`config.mk`:
```
export PLATFORM = ihp-sg13g2
export DESIGN_NAME = display_scan_decoder
export DESIGN_NICKNAME = d
export VERILOG_FILES = /design/src/rtl/display_scan_decoder.sv
export SDC_FILE = /design/constraint.sdc
export NUM_CORES = 1
export LEC_CHECK = 0
export BUFFER_PORTS_ARGS = -buffer_cell sg13g2_buf_4
export CAP_MARGIN = 20
export CORE_MARGIN = 24
export CORE_UTILIZATION = 56
export CTS_CLUSTER_SIZE = 4
export DETAILED_ROUTE_END_ITERATION = 7
export PLACE_DENSITY = 0.81
export SKIP_LAST_GASP = 1
export SYNTH_ARGS = -nofsm -noshare
export SYNTH_HDL_FRONTEND = slang
export SYNTH_SLANG_ARGS = --single-unit
```
`constraint.sdc`:
```
create_clock -name Clk -period 1.9 [get_ports Clk]
set_clock_uncertainty 0.05 [all_clocks]
set_input_delay 0.38 -clock Clk [delete_from_list [all_inputs] [get_ports Clk]]
set_output_delay 0.38 -clock Clk [all_outputs]
set_load 0.02 [all_outputs]
```
`src/rtl/display_scan_decoder.sv`:
```
// display_scan_decoder
//   Receiver for the multiplexed alarm-clock display bus. It samples each digit
//   once it has been selected for SETTLE cycles and decodes the 7-segment code
//   into BCD. After a complete 0..3 scan it publishes a coherent frame. It also
//   flags illegal segment codes, scan-order faults and a stalled scan.
//
//   Optional feature macro: CAPTURE_DAYS_EN
//     defined   : days is captured with digit 3, and a non-one-hot nonzero days
//                 value is treated as a segment error.
//     undefined : days is ignored and days_q stays 0.
//
// Ports
//   Clk, Reset     clock, asynchronous active-low reset
//   display_out    segment bus, gfedcba, active-high
//   segment_digit  one-hot digit select (bit 0 = minutes ones)
//   am, pm, days   indicators sampled with digit 3
//   time_bcd       committed digits, [3:0] = digit 0
//   blank_mask     per-digit blank flags of the last frame
//   am_q, pm_q     committed meridian flags
//   days_q         committed days (0 when CAPTURE_DAYS_EN is undefined)
//   frame_valid    one-cycle pulse when a new frame takes effect
//   order_err      one-cycle pulse on a frame aborted by order/select fault
//   seg_err        sticky illegal-pattern flag
//   stale          set on scan timeout, cleared by the next frame
module display_scan_decoder #(
  parameter int SETTLE  = 2,
  parameter int TIMEOUT = 64
) (
  input  logic        Clk,
  input  logic        Reset,
  input  logic [6:0]  display_out,
  input  logic [3:0]  segment_digit,
  input  logic        am,
  input  logic        pm,
  input  logic [6:0]  days,
  output logic [15:0] time_bcd,
  output logic [3:0]  blank_mask,
  output logic        am_q,
  output logic        pm_q,
  output logic [6:0]  days_q,
  output logic        frame_valid,
  output logic        order_err,
  output logic        seg_err,
  output logic        stale
);

  localparam int SW = (SETTLE  < 1) ? 1 : $clog2(SETTLE + 1);
  localparam int TW = (TIMEOUT < 1) ? 1 : $clog2(TIMEOUT + 1);

  typedef enum logic [1:0] {HUNT, SCAN, COMMIT} state_t;

  state_t        state;
  logic [1:0]    expected;
  logic [3:0]    sel_q;
  logic [SW-1:0] settle_cnt, settle_nxt;
  logic [TW-1:0] idle_cnt, idle_nxt;
  logic          sample, t_hit;
  logic          one_hot;
  logic [1:0]    idx;
  logic [3:0]    dec_val;
  logic          dec_ok, dec_blank;
  logic          days_bad, bad_seg, store;
  logic [15:0]   shd_bcd;
  logic [3:0]    shd_blank;
  logic          shd_am, shd_pm;
  logic [6:0]    shd_days;

  // Settle counter: a hold yields exactly one sample, on the cycle the count
  // first reaches SETTLE; afterwards it saturates until the select changes.
  always_comb begin
    if (segment_digit == 4'b0000)
      settle_nxt = '0;
    else if (segment_digit != sel_q)
      settle_nxt = SW'(1);
    else if (settle_cnt == SW'(SETTLE))
      settle_nxt = settle_cnt;
    else
      settle_nxt = settle_cnt + 1'b1;
  end

  assign sample = (settle_nxt == SW'(SETTLE)) &&
                  !((segment_digit == sel_q) && (settle_cnt == SW'(SETTLE)));

  always_comb begin
    if (sample)
      idle_nxt = '0;
    else if (idle_cnt == TW'(TIMEOUT))
      idle_nxt = idle_cnt;
    else
      idle_nxt = idle_cnt + 1'b1;
  end

  assign t_hit = (idle_nxt == TW'(TIMEOUT)) && (idle_cnt != TW'(TIMEOUT));

  assign one_hot = $onehot(segment_digit);

  always_comb begin
    case (segment_digit)
      4'b0010: idx = 2'd1;
      4'b0100: idx = 2'd2;
      4'b1000: idx = 2'd3;
      default: idx = 2'd0;
    endcase
  end

  always_comb begin
    dec_ok    = 1'b1;
    dec_blank = 1'b0;
    dec_val   = 4'd0;
    case (display_out)
      7'h3F: dec_val = 4'd0;
      7'h06: dec_val = 4'd1;
      7'h5B: dec_val = 4'd2;
      7'h4F: dec_val = 4'd3;
      7'h66: dec_val = 4'd4;
      7'h6D: dec_val = 4'd5;
      7'h7D: dec_val = 4'd6;
      7'h07: dec_val = 4'd7;
      7'h7F: dec_val = 4'd8;
      7'h6F: dec_val = 4'd9;
      7'h00: dec_blank = 1'b1;
      default: dec_ok = 1'b0;
    endcase
  end

`ifdef CAPTURE_DAYS_EN
  assign days_bad = !$onehot0(days);
`else
  logic days_unused;
  assign days_unused = ^days;
  assign days_bad    = 1'b0;
  assign shd_days    = '0;
`endif

  // Samples arriving during the single COMMIT cycle are not interpreted.
  assign bad_seg = sample && one_hot && (state != COMMIT) &&
                   (!dec_ok || ((idx == 2'd3) && days_bad));

  // A digit-0 sample restarts the frame even when it arrives out of order.
  assign store = sample && one_hot && !bad_seg &&
                 (((state == HUNT) && (idx == 2'd0)) ||
                  ((state == SCAN) && ((idx == expected) || (idx == 2'd0))));

  always_ff @(posedge Clk or negedge Reset) begin
    if (!Reset) begin
      shd_bcd   <= '0;
      shd_blank <= '0;
      shd_am    <= 1'b0;
      shd_pm    <= 1'b0;
`ifdef CAPTURE_DAYS_EN
      shd_days  <= '0;
`endif
    end else if (store) begin
      // A blank digit keeps its previous value and only raises its blank bit.
      if (!dec_blank)
        shd_bcd[{idx, 2'b00} +: 4] <= dec_val;
      shd_blank[idx] <= dec_blank;
      if (idx == 2'd3) begin
        shd_am   <= am;
        shd_pm   <= pm;
`ifdef CAPTURE_DAYS_EN
        shd_days <= days;
`endif
      end
    end
  end

  always_ff @(posedge Clk or negedge Reset) begin
    if (!Reset) begin
      state       <= HUNT;
      expected    <= 2'd0;
      sel_q       <= '0;
      settle_cnt  <= '0;
      idle_cnt    <= '0;
      time_bcd    <= '0;
      blank_mask  <= '0;
      am_q        <= 1'b0;
      pm_q        <= 1'b0;
      days_q      <= '0;
      frame_valid <= 1'b0;
      order_err   <= 1'b0;
      seg_err     <= 1'b0;
      stale       <= 1'b0;
    end else begin
      sel_q       <= segment_digit;
      settle_cnt  <= settle_nxt;
      idle_cnt    <= idle_nxt;
      frame_valid <= 1'b0;
      order_err   <= 1'b0;
      if (bad_seg)
        seg_err <= 1'b1;
      case (state)
        HUNT: begin
          if (store) begin
            state    <= SCAN;
            expected <= 2'd1;
          end
        end
        SCAN: begin
          if (bad_seg) begin
            state <= HUNT;
          end else if (sample && !one_hot) begin
            order_err <= 1'b1;
            state     <= HUNT;
          end else if (sample && (idx != expected)) begin
            order_err <= 1'b1;
            if (idx == 2'd0)
              expected <= 2'd1;
            else
              state <= HUNT;
          end else if (sample) begin
            if (idx == 2'd3)
              state <= COMMIT;
            else
              expected <= expected + 2'd1;
          end
        end
        COMMIT: begin
          time_bcd    <= shd_bcd;
          blank_mask  <= shd_blank;
          am_q        <= shd_am;
          pm_q        <= shd_pm;
          days_q      <= shd_days;
          frame_valid <= 1'b1;
          stale       <= 1'b0;
          state       <= HUNT;
        end
        default: state <= HUNT;
      endcase
      if (t_hit) begin
        stale <= 1'b1;
        state <= HUNT;
      end
    end
  end

endmodule

```
==> key figures, run 1 <==
Outcome
  – Outcome: finished with violations
  – Failing checks: max-fanout violations

Worst setup path
  – Critical Path RT: 2.06 ns
  – Nature of the critical path endpoint: register
  – CP max FO: 7
  – R2R Path Start: expected[0]
  – Slowest cell on the critical path: nand4_1
  – Crit. Startpoint: expected[0]
  – CP startpoint kind: register
  – Data arrival, critical path: 1.82 ns
  – Crit Path Class: reg2reg
  – Crit-path cells: nor2b_1, nand3_1, o21ai_1, a21o_1, nand4_1, mux2_1
  – Largest stage delay, worst path: approximately 0.39 ns

Yosys
  – Synth area leader: dfrbpq_1
  – Sequential area share after synthesis: 0.551
  – Synth Register Bits: 65
  – Ys Warns: 1
  – Synthesized area per cell: 20.1 um2
  – Predominant post-synthesis flop cell: dfrbpq_1
  – Top post-synthesis cells by area: dfrbpq_1 (55%), mux2_1 (15%), xor2_1 (2.3%), nor2_1 (1.9%), nor2b_1 (1.9%)
  – Post-Syn Area: a little under 6000 um2
  – Cell count after synthesis: 288
  – Synth cell types: 33
  – Most frequent cell after synthesis: dfrbpq_1
  – Share of the synthesized area in the top cell type: 0.551
  – Synth cell count leaders: dfrbpq_1 (65), mux2_1 (47), nor2_1 (15), buf_1 (13), nand2_1 (13)

Detailed routing
  – First drt pass iteration count: 4
  – Final wirelength: 9810 um
  – Metal3 WL: 4460 um
  – Via count: 2335
  – Sum of routed wire segments on Metal2: 5150 um
  – Wire per inst: 26.1 um
  – Routed Metal4 length: 200 um
  – Via/cell ratio: 6.23
  – DRT antenna net count: 0
  – DRT iter0 DRCs: 139
  – DRC: 0

Global route
  – GRT Util Overall: 0.0635
  – Pin count of the biggest net entering global routing: 17
  – Antenna violations before repair: 0
  – Grt total ovfl: 0
  – Vias in the first global route: 2423
  – Global-route wire length before repair: 15800 um

Min path
  – Start point of the worst hold path: segment_digit[1]
  – HP Class: in2reg

Clock tree
  – Post-CTS resize count: 0
  – Later-pin clock latency in the skew report: ~0.33 ns
  – Worst-path clk slew: about 0.030 ns
  – CTS buffer count: 17
  – Longest Clk Path Bufs: 2
  – Hold-fix buffers, CTS: 0
  – Total setup buffers inserted after CTS: 0
  – Root Buffer: buf_4
  – CTS tree: built
  – CTS H-tree depth: 4
  – TritonCTS Sinks: 65

Cells and area
  – Fin util: 0.691
  – Share of cells above drive strength 1: 0.171
  – Antenna diode count: 0
  – Final nets: between 300 and 400
  – # fillers: roughly 460
  – P&R area growth vs syn: 19.1%

Place
  – Dpl ws: 0.133 ns
  – Gpl congestion: around 0.5
  – Final HPWL DP: 7540 um
  – Port Buffers: 40

Power
  – Power per cell area: a little under 500 nW/um2
  – Leak Pwr: 239 nW
  – Worst VDD drop: between 0.003 and 0.004 V
  – Pwr Total: 0.00331 W

Timing
  – Min Tclk post-route: 1.67 ns
  – Worst-margin pin slew: 0.398 ns
  – Fin crit share: 0.877
  – Max-fanout violation count: 1
  – Final worst setup slack: around 0.23 ns
  – F_max: between 500 and 600 MHz
  – Max_slew headroom: 0.841
  – Final hold vios: 0
  – Final setup viols: 0
  – Max Slew Vio Count: 0
  – Unrepaired setup endpoints after global routing: no
  – Final setup TNS: 0 ns

Floorplanning
  – Chip Width: ~150 um
  – CORE AREA: 9950 um2
  – Die area: ~22000 um2
  – Row count: 26
  – N_taps: 0
  – Die Y: 150 um
  – IO Pins: 55
  – Initial Util: 0.581

Run
  – Max-cap violations: 0
stage by stage:
stage	cells	area, um2	hold slack [ns]
after CTS	375	6880	0.0942
after global routing	375	6880	0.0560
after detailed placement	343	6410	0.236
after global placement	343	6410	0.229
after floorplan	294	5820	0.218
final	375	6880	0.0988
critical path, delay by kind of cell (launching register included):
family           cells  cell delay, ns
AND/OR/NAND/NOR      3            0.74
flip-flops           1            0.27
AO/OA/AOI/OAI        2            0.26
multiplexers         1            0.22
sequential cells by signal, summed over array words and instances (netlist names), 2 cells and up:
register    flops
settle_cnt      2
shd_blank       4
state           2
time_bcd       16
blank_mask      4
shd_bcd        16
idle_cnt        7
sel_q           4
expected        2
cells in the final DEF (no fill, tap or decap), types with 3 or more instances in the layout:
master,synthesis,final
dfrbpq_1,65,65
mux2_1,47,47
buf_4,1,41
buf_1,13,29
inv_1,10,25
buf_8,3,16
nor2_1,15,15
nand2_1,13,13
nor2b_1,12,12
nand3_1,11,11
xor2_1,9,9
a21oi_1,9,9
o21ai_1,9,9
and2_1,8,8
nor3_1,8,8
nand2b_1,7,7
tielo,1,7
a221oi_1,6,6
nand4_1,6,6
a21o_1,5,5
and3_1,4,4
a22oi_1,4,4
nor4_1,3,3
xnor2_1,3,3
routing by layer:
metal	part of all wire	track usage	vias up
Metal1	-	-	1218
Metal2	0.52	0.159	1073
Metal3	0.45	0.101	44
Metal4	0.020	0.000830	0
Metal5	0	0	-
power breakdown:
group	switching [W]	total (W)	internal, W
Combinational	0.000138	0.000251	0.000113
Sequential	0.0000459	0.00201	0.00196
Clock	0.000397	0.00105	0.000657
cells by family (layout without fill, tap and decap cells):
logic type,Yosys count,after routing,synth area share
DFF,65,65,0.551
xor gates and xnor gates,12,12,0.0301
and+or+nand+nor,100,100,0.163
buffers and inverters,30,111,0.0452
muxes,47,47,0.148
AOI/OAI and AO/OA,33,33,0.0618
other,1,7,0.00126
area by class of cell:
type | count | area [um2] | share of cell area
sequential | 65 | 3180 | 0.463
clock inverter | 15 | 81.6 | 0.0119
timing repair buffer | 69 | 791 | 0.115
clock buffer | 17 | 392 | 0.0569
tie | 7 | 50.8 | 0.00738
multi-input combinational | 192 | 2330 | 0.338
inverter | 10 | 54.4 | 0.00791
final timing paths:
kind | slack, ns | depth (start not counted) | to
worst max-delay path | 0.23 | 6 | shd_bcd[11]
worst min-delay path | 0.1 | 1 | sel_q[1]
worst max register to register | 0.23 | 6 | shd_bcd[11]
worst min register to register | 0.25 | 2 | seg_err
max in group asynchronous | 1.09 | 3 | frame_valid
min in group asynchronous | 0.18 | 1 | time_bcd[9]
No activity file was read; power rests on OpenSTA's default activity.
==> run 2, diff against run 1 <==
--- a/config.mk
+++ b/config.mk
@@ -8,10 +8,9 @@
 export BUFFER_PORTS_ARGS = -buffer_cell sg13g2_buf_4
 export CAP_MARGIN = 20
 export CORE_MARGIN = 24
-export CORE_UTILIZATION = 56
+export CORE_UTILIZATION = 30
 export CTS_CLUSTER_SIZE = 4
 export DETAILED_ROUTE_END_ITERATION = 7
-export PLACE_DENSITY = 0.81
 export SKIP_LAST_GASP = 1
 export SYNTH_ARGS = -nofsm -noshare
 export SYNTH_HDL_FRONTEND = slang
==> run 2 against run 1 <==
  * The flow still finishes with violations (max-fanout violations)
  * Final area up 4.8%
  * Global-route usage down 2.3 points
  * Clock power up 70%
  * Cell count down 1.1%
  * Via count down 3.9%
  * Combinational power down 2%
  * Maximum frequency up 8.2%
  * Sequential power about the same
  * Routed wire length up 0.62%
  * Sequential share of layout area down 2.1 points
  * Critical path type unchanged
  * Largest power group unchanged
==> key figures, run 2 (synthesized netlist as in run 1, its figures left out) <==
Outcome
  – Outcome: finished with violations (unchanged)
  – Failing checks: max-fanout violations (unchanged)

Clock tree
  – CTS tree: built (unchanged)
  – Hold-fix buffers, CTS: 0 (unchanged)
  – Longest Clk Path Bufs: 2 (unchanged)
  – Worst-path clk slew: 0.03 ns (about the same)
  – CTS buffer count: 17 (unchanged)
  – Total setup buffers inserted after CTS: 0 (unchanged)
  – CTS H-tree depth: 4 (unchanged)
  – TritonCTS Sinks: 65 (unchanged)
  – Root Buffer: buf_8 (was buf_4)
  – Later-pin clock latency in the skew report: 0.29 ns (was 0.33 ns)
  – Post-CTS resize count: 0 (unchanged)

Detailed routing
  – DRT antenna net count: 0 (unchanged)
  – Via/cell ratio: 6.05 (was 6.23)
  – Wire per inst: 26.6 um (was 26.1 um)
  – First drt pass iteration count: 4 (unchanged)
  – Via count: 2245 (was 2335)
  – DRC: 0 (unchanged)
  – DRT iter0 DRCs: 132 (was 139)
  – Final wirelength: 9870 um (was 9810 um)

Floorplanning
  – Row count: 36 (was 26)
  – CORE AREA: 18900 um2 (was 9950 um2)
  – Die area: 34900 um2 (was 22400 um2)
  – IO Pins: 55 (unchanged)
  – N_taps: 0 (unchanged)
  – Chip Width: 187 um (was 150 um)
  – Die Y: 187 um (was 150 um)
  – Initial Util: 0.306 (was 0.581)

Global route
  – Pin count of the biggest net entering global routing: 17 (unchanged)
  – Grt total ovfl: 0 (unchanged)
  – GRT Util Overall: 0.0406 (was 0.0635)
  – Global-route wire length before repair: 15500 um (was 15800 um)
  – Vias in the first global route: 2380 (was 2423)
  – Antenna violations before repair: 0 (unchanged)

Timing
  – Worst-margin pin slew: 0.324 ns (was 0.398 ns)
  – Max Slew Vio Count: 0 (unchanged)
  – Fin crit share: 0.811 (was 0.877)
  – Min Tclk post-route: 1.54 ns (was 1.67 ns)
  – Final setup TNS: 0 ns (unchanged)
  – Final setup viols: 0 (unchanged)
  – Final worst setup slack: 0.360 ns (was 0.233 ns)
  – Final hold vios: 0 (unchanged)
  – F_max: 649 MHz (was 600 MHz)
  – Max_slew headroom: 0.871 (was 0.841)
  – Unrepaired setup endpoints after global routing: no (unchanged)
  – Max-fanout violation count: 1 (unchanged)

Cells and area
  – Share of cells above drive strength 1: 0.173 (was 0.171)
  – Area of the multi-input gates: 2330 um2 (unchanged)
  – Biggest registers after layout: shd_bcd (16), time_bcd (16), idle_cnt (7) (unchanged)
  – # fillers: 1151 (was 464)
  – P&R area growth vs syn: 24.7% (was 19.1%)
  – Most common cell after layout, fill and taps aside: dfrbpq_1 (unchanged)
  – Antenna diode count: 0 (unchanged)
  – Register area: 3180 um2 (unchanged)
  – Final nets: 380 (was 384)
  – Commonest non-fill, non-tap cells in the layout: dfrbpq_1 (65), mux2_1 (47), buf_4 (40) (was dfrbpq_1 (65), mux2_1 (47), buf_4 (41))

Worst setup path
  – CP max FO: 7 (unchanged)
  – CP startpoint kind: register (unchanged)
  – Slowest cell on the critical path: nand4_1 (unchanged)
  – Nature of the critical path endpoint: register (unchanged)
  – Largest stage delay, worst path: 0.33 ns (was 0.39 ns)
  – Critical Path RT: 2.02 ns (was 2.06 ns)
  – Data arrival, critical path: 1.66 ns (was 1.82 ns)
  – Crit-path cells: nor2b_1, nand3_1, o21ai_1, a21o_1, nand4_1, mux2_1 (unchanged)
  – Crit Path Class: reg2reg (unchanged)

Run
  – Max-cap violations: 0 (unchanged)

Min path
  – HP Class: in2reg (unchanged)

Place
  – Port Buffers: 40 (unchanged)
  – Final HPWL DP: 7610 um (was 7540 um)
  – Dpl ws: 0.110 ns (was 0.133 ns)
  – Gpl congestion: 0.473 (was 0.499)

Power
  – Pwr Total: 0.00404 W (was 0.00331 W)
  – Worst VDD drop: 0.00521 V (was 0.00357 V)
  – Leak Pwr: 783 nW (was 239 nW)
  – Power per cell area: 560 nW/um2 (was 481 nW/um2)
[run 2: worst paths after layout]
kind,startpoint,end,slack [ns],depth (start not counted)
max in group asynchronous,Reset,sel_q[1],1.02,3
setup / recovery,expected[0],shd_bcd[8],0.36,6
min in group asynchronous,Reset,blank_mask[0],0.39,2
hold reg to reg,seg_err,seg_err,0.24,2
hold / removal,segment_digit[1],sel_q[1],0.14,1
setup reg to reg,expected[0],shd_bcd[8],0.36,6
[run 2: worst max-delay path, delay by kind of cell, from the launching register on]
kind | cells | cell delay [ns]
AOI/OAI and AO/OA | 2 | 0.26
DFF | 1 | 0.24
muxes | 1 | 0.21
and+or+nand+nor | 3 | 0.67
[run 2: layout make-up]
class / instances / area share
clock buffers: 17 / 0.104
clock inverters: 15 / 0.0113
inverters: 10 / 0.00755
multi-input cells: 192 / 0.323
flip-flops and latches: 65 / 0.442
tie cells: 7 / 0.00705
repair buffers: 65 / 0.106
[run 2: through the flow]
stage           util  area, um2  std cells  hold slack [ns]
2_1_floorplan      -       5820        294            0.218
3_3_place_gp   0.338       6380        339            0.234
3_5_place_dp   0.338       6380        339            0.236
4_1_cts        0.382       7210        371            0.139
5_1_grt        0.382       7210        371            0.131
6_report       0.382       7210        371            0.142
[run 2: routing by layer]
metal | global-route usage | routed length, um | up-vias
Metal3 | 0.0655 | 4400 | 32
Metal5 | 0 | 0 | -
Metal1 | - | - | 1203
Metal2 | 0.101 | 5320 | 1010
Metal4 | 0.000131 | 147 | 0
[run 2: power breakdown]
part           switching [W]  internal (W)  total, W
combinational       0.000134      0.000112  0.000246
sequential         0.0000445       0.00196   0.00201
clock               0.000503       0.00128   0.00178
==> run 3, diff against run 2 <==
--- a/config.mk
+++ b/config.mk
@@ -5,6 +5,7 @@
 export SDC_FILE = /design/constraint.sdc
 export NUM_CORES = 1
 export LEC_CHECK = 0
+export ABC_AREA = 1
 export BUFFER_PORTS_ARGS = -buffer_cell sg13g2_buf_4
 export CAP_MARGIN = 20
 export CORE_MARGIN = 24
==> constraint.sdc (replaced) <==
create_clock -name Clk -period 1.35 [get_ports Clk]
set_clock_uncertainty 0.05 [all_clocks]
set_input_delay 0.27 -clock Clk [delete_from_list [all_inputs] [get_ports Clk]]
set_output_delay 0.27 -clock Clk [all_outputs]
set_load 0.02 [all_outputs]
==> run 3 against run 2 <==
  * The run ends with max-fanout violations, negative setup slack unresolved
  * First-iteration DRC count up 13%
  * Routed wire length up 12%
  * Worst hold slack worse by 0.11 ns
  * Critical path depth up 4
  * Maximum frequency up 7.8%
  * Sequential power up 42%
  * Global-route usage up 0.33 points
  * Cell count up 42%
  * Flip-flop and latch count unchanged
  * Combinational power up 140%
  * Final area up 11%
  * Critical endpoint is now shd_bcd[13]
==> key figures, run 3 <==
Outcome
  – Outcome: finished with violations (unchanged)
  – Failing checks: max-fanout violations, negative setup slack (was max-fanout violations)

Timing
  – Final hold vios: 0 (unchanged)
  – Max Slew Vio Count: 0 (unchanged)
  – Hold Slack: 0.0315 ns (was 0.142 ns)
  – Final worst setup slack: -0.0781 ns (was 0.360 ns)
  – Final setup viols: 16 (was 0)
  – F_max: 700 MHz (was 649 MHz)
  – Fin crit share: 1.06 (was 0.811)
  – Max-fanout violation count: 1 (unchanged)
  – Worst-margin pin slew: 0.224 ns (was 0.324 ns)
  – Max_slew headroom: 0.911 (was 0.871)
  – Min Tclk post-route: 1.43 ns (was 1.54 ns)
  – Unrepaired setup endpoints after global routing: yes (was no)

Detailed routing
  – DRT iter0 DRCs: 149 (was 132)
  – DRC: 0 (unchanged)
  – Wire per inst: 20.9 um (was 26.6 um)
  – Final wirelength: 11000 um (was 9870 um)
  – Via count: 2756 (was 2245)
  – Via/cell ratio: 5.22 (was 6.05)
  – First drt pass iteration count: 4 (unchanged)
  – DRT antenna net count: 0 (unchanged)

Cells and area
  – P&R area growth vs syn: 35.9% (was 24.7%)
  – Fin util: 0.421 (was 0.382)
  – Post-route insts no fill: 528 (was 371)
  – Most common cell after layout, fill and taps aside: nand2_1 (was dfrbpq_1)
  – Share of cells above drive strength 1: 0.203 (was 0.173)
  – Biggest registers after layout: shd_bcd (16), time_bcd (16), idle_cnt (7) (unchanged)
  – Area of the multi-input gates: 2400 um2 (was 2330 um2)
  – Commonest non-fill, non-tap cells in the layout: nand2_1 (76), buf_1 (70), dfrbpq_1 (62) (was dfrbpq_1 (65), mux2_1 (47), buf_4 (40))
  – Antenna diode count: 0 (unchanged)
  – Register area: 3190 um2 (was 3180 um2)
  – # fillers: 1184 (was 1151)
  – Final nets: 537 (was 380)

Floorplanning
  – IO Pins: 55 (unchanged)
  – Die area: 35500 um2 (was 34900 um2)
  – Row count: 36 (unchanged)
  – Die Y: 188 um (was 187 um)
  – Initial Util: 0.310 (was 0.306)
  – Chip Width: 188 um (was 187 um)
  – CORE AREA: 19100 um2 (was 18900 um2)
  – N_taps: 0 (unchanged)

Clock tree
  – CTS buffer count: 17 (unchanged)
  – Worst-path clk slew: 0.03 ns (about the same)
  – Root Buffer: buf_8 (unchanged)
  – TritonCTS Sinks: 65 (unchanged)
  – CTS tree: built (unchanged)
  – Longest Clk Path Bufs: 2 (unchanged)
  – CTS H-tree depth: 4 (unchanged)
  – Later-pin clock latency in the skew report: 0.30 ns (was 0.29 ns)

Yosys
  – Ys Warns: 1 (unchanged)
  – Most frequent cell after synthesis: nand2_1 (was dfrbpq_1)
  – Synthesized area per cell: 15.8 um2 (was 20.1 um2)
  – Synth cell types: 28 (was 33)
  – Synth area leader: dfrbpq_1 (unchanged)
  – Synth cell count leaders: nand2_1 (80), dfrbpq_1 (65), inv_1 (42), nor2_1 (40), nand3_1 (26) (was dfrbpq_1 (65), mux2_1 (47), nor2_1 (15), buf_1 (13), nand2_1 (13))
  – Sequential area share after synthesis: 0.539 (was 0.551)
  – Cell count after synthesis: 375 (was 288)
  – Post-Syn Area: 5910 um2 (was 5780 um2)
  – Top post-synthesis cells by area: dfrbpq_1 (54%), nand2_1 (9.8%), mux2_1 (4.9%), nor2_1 (4.9%), nand3_1 (4.0%) (was dfrbpq_1 (55%), mux2_1 (15%), xor2_1 (2.3%), nor2_1 (1.9%), nor2b_1 (1.9%))
  – Share of the synthesized area in the top cell type: 0.539 (was 0.551)
  – Synth Register Bits: 65 (unchanged)
  – Predominant post-synthesis flop cell: dfrbpq_1 (unchanged)

Worst setup path
  – CP startpoint kind: register (unchanged)
  – CP max FO: 4 (was 7)
  – Data arrival, critical path: 1.56 ns (was 1.66 ns)
  – Crit Path Class: reg2reg (unchanged)
  – Critical Path RT: 1.48 ns (was 2.02 ns)
  – Nature of the critical path endpoint: register (unchanged)

Global route
  – Antenna violations before repair: 0 (unchanged)
  – Grt total ovfl: 0 (unchanged)
  – Pin count of the biggest net entering global routing: 17 (unchanged)
  – Global-route wire length before repair: 17800 um (was 15500 um)
  – GRT Util Overall: 0.0439 (was 0.0406)
  – Vias in the first global route: 2903 (was 2380)

Power
  – Power per cell area: 741 nW/um2 (was 560 nW/um2)
  – Pwr Total: 0.00595 W (was 0.00404 W)
  – Worst VDD drop: 0.0206 V (was 0.00521 V)
  – Leak Pwr: 740 nW (was 783 nW)

Place
  – Final HPWL DP: 8770 um (was 7610 um)
  – Gpl congestion: 0.505 (was 0.473)
  – Port Buffers: 40 (unchanged)
  – DP Cell Count: 486 (was 339)

Run
  – Max-cap violations: 0 (unchanged)

Min path
  – HP Class: in2reg (unchanged)
==> run 3: layout make-up <==
cell class | count | share of cell area
sequential | 65 | 0.397
clock inverter | 15 | 0.0102
clock buffer | 17 | 0.0933
multi-input combinational | 252 | 0.298
timing repair buffer | 128 | 0.164
tie | 7 | 0.00633
inverter | 44 | 0.0303
==> run 3: cell families (layout without fill, tap and decap cells) <==
| family | count (synthesis) | count (layout) | synth area share |
|---|---|---|---|
| buffers and inverters | 57 | 204 | 0.0614 |
| other | 1 | 7 | 0.00123 |
| flip-flops | 65 | 65 | 0.539 |
| XOR/XNOR | 9 | 9 | 0.0221 |
| AND/OR/NAND/NOR | 200 | 200 | 0.286 |
| AO/OA/AOI/OAI | 27 | 27 | 0.0418 |
| multiplexers | 16 | 16 | 0.0491 |
==> run 3: worst max-delay path, cell delays in order (launching register included) <==
cell	delay, ns
dfrbpq_1	0.18
xnor2_1	0.09
nand2_2	0.08
nor2_2	0.08
nand3_1	0.13
nor3_2	0.13
nand2_2	0.13
nor3_2	0.18
buf_2	0.14
nand3_1	0.08
nand2_1	0.05
==> run 3: path summary, 6_finish.rpt <==
check                               end  slack, ns              from  cells after the start
max in group asynchronous  time_bcd[11]       0.76             Reset                      3
max                         shd_bcd[13]      -0.08          sel_q[3]                     10
min                            sel_q[1]       0.03  segment_digit[1]                      1
max reg2reg                 shd_bcd[13]      -0.08          sel_q[3]                     10
min in group asynchronous      state[0]       0.16             Reset                      1
min reg2reg                     seg_err       0.23           seg_err                      1
==> run 3: through the flow <==
stage,area [um2],setup TNS [ns],worst slack (ns)
3_5_place_dp,7040,-4.88,-0.215
6_report,8030,-0.655,-0.0781
3_3_place_gp,7040,-4.19,-0.180
2_1_floorplan,5960,0,0.000340
4_1_cts,7920,-0.175,-0.0278
5_1_grt,8030,-4.27,-0.204
==> run 3: repair_timing <==
action | CTS | global route
gates resized for setup | 5 | 9
hold buffers | 0 | 3
endpoints found under the hold margin | 0 | 4
setup buffers | 4 | 3
pin swaps | 14 | 19
setup endpoints to repair | 19 | 28
==> run 3: where the power goes <==
part / switching, W / internal, W
combinational: 0.000313 / 0.000271
clock: 0.000708 / 0.00180
sequential: 0.0000672 / 0.00279
total: 0.00109 / 0.00487
==> run 3: routing by layer <==
layer	track usage	vias up	wire length [um]	share of wire
Metal1	-	1538	-	-
Metal2	0.111	1179	6090	0.55
Metal3	0.0684	39	4720	0.43
Metal4	0.000745	0	212	0.019
Metal5	0	-	0	0
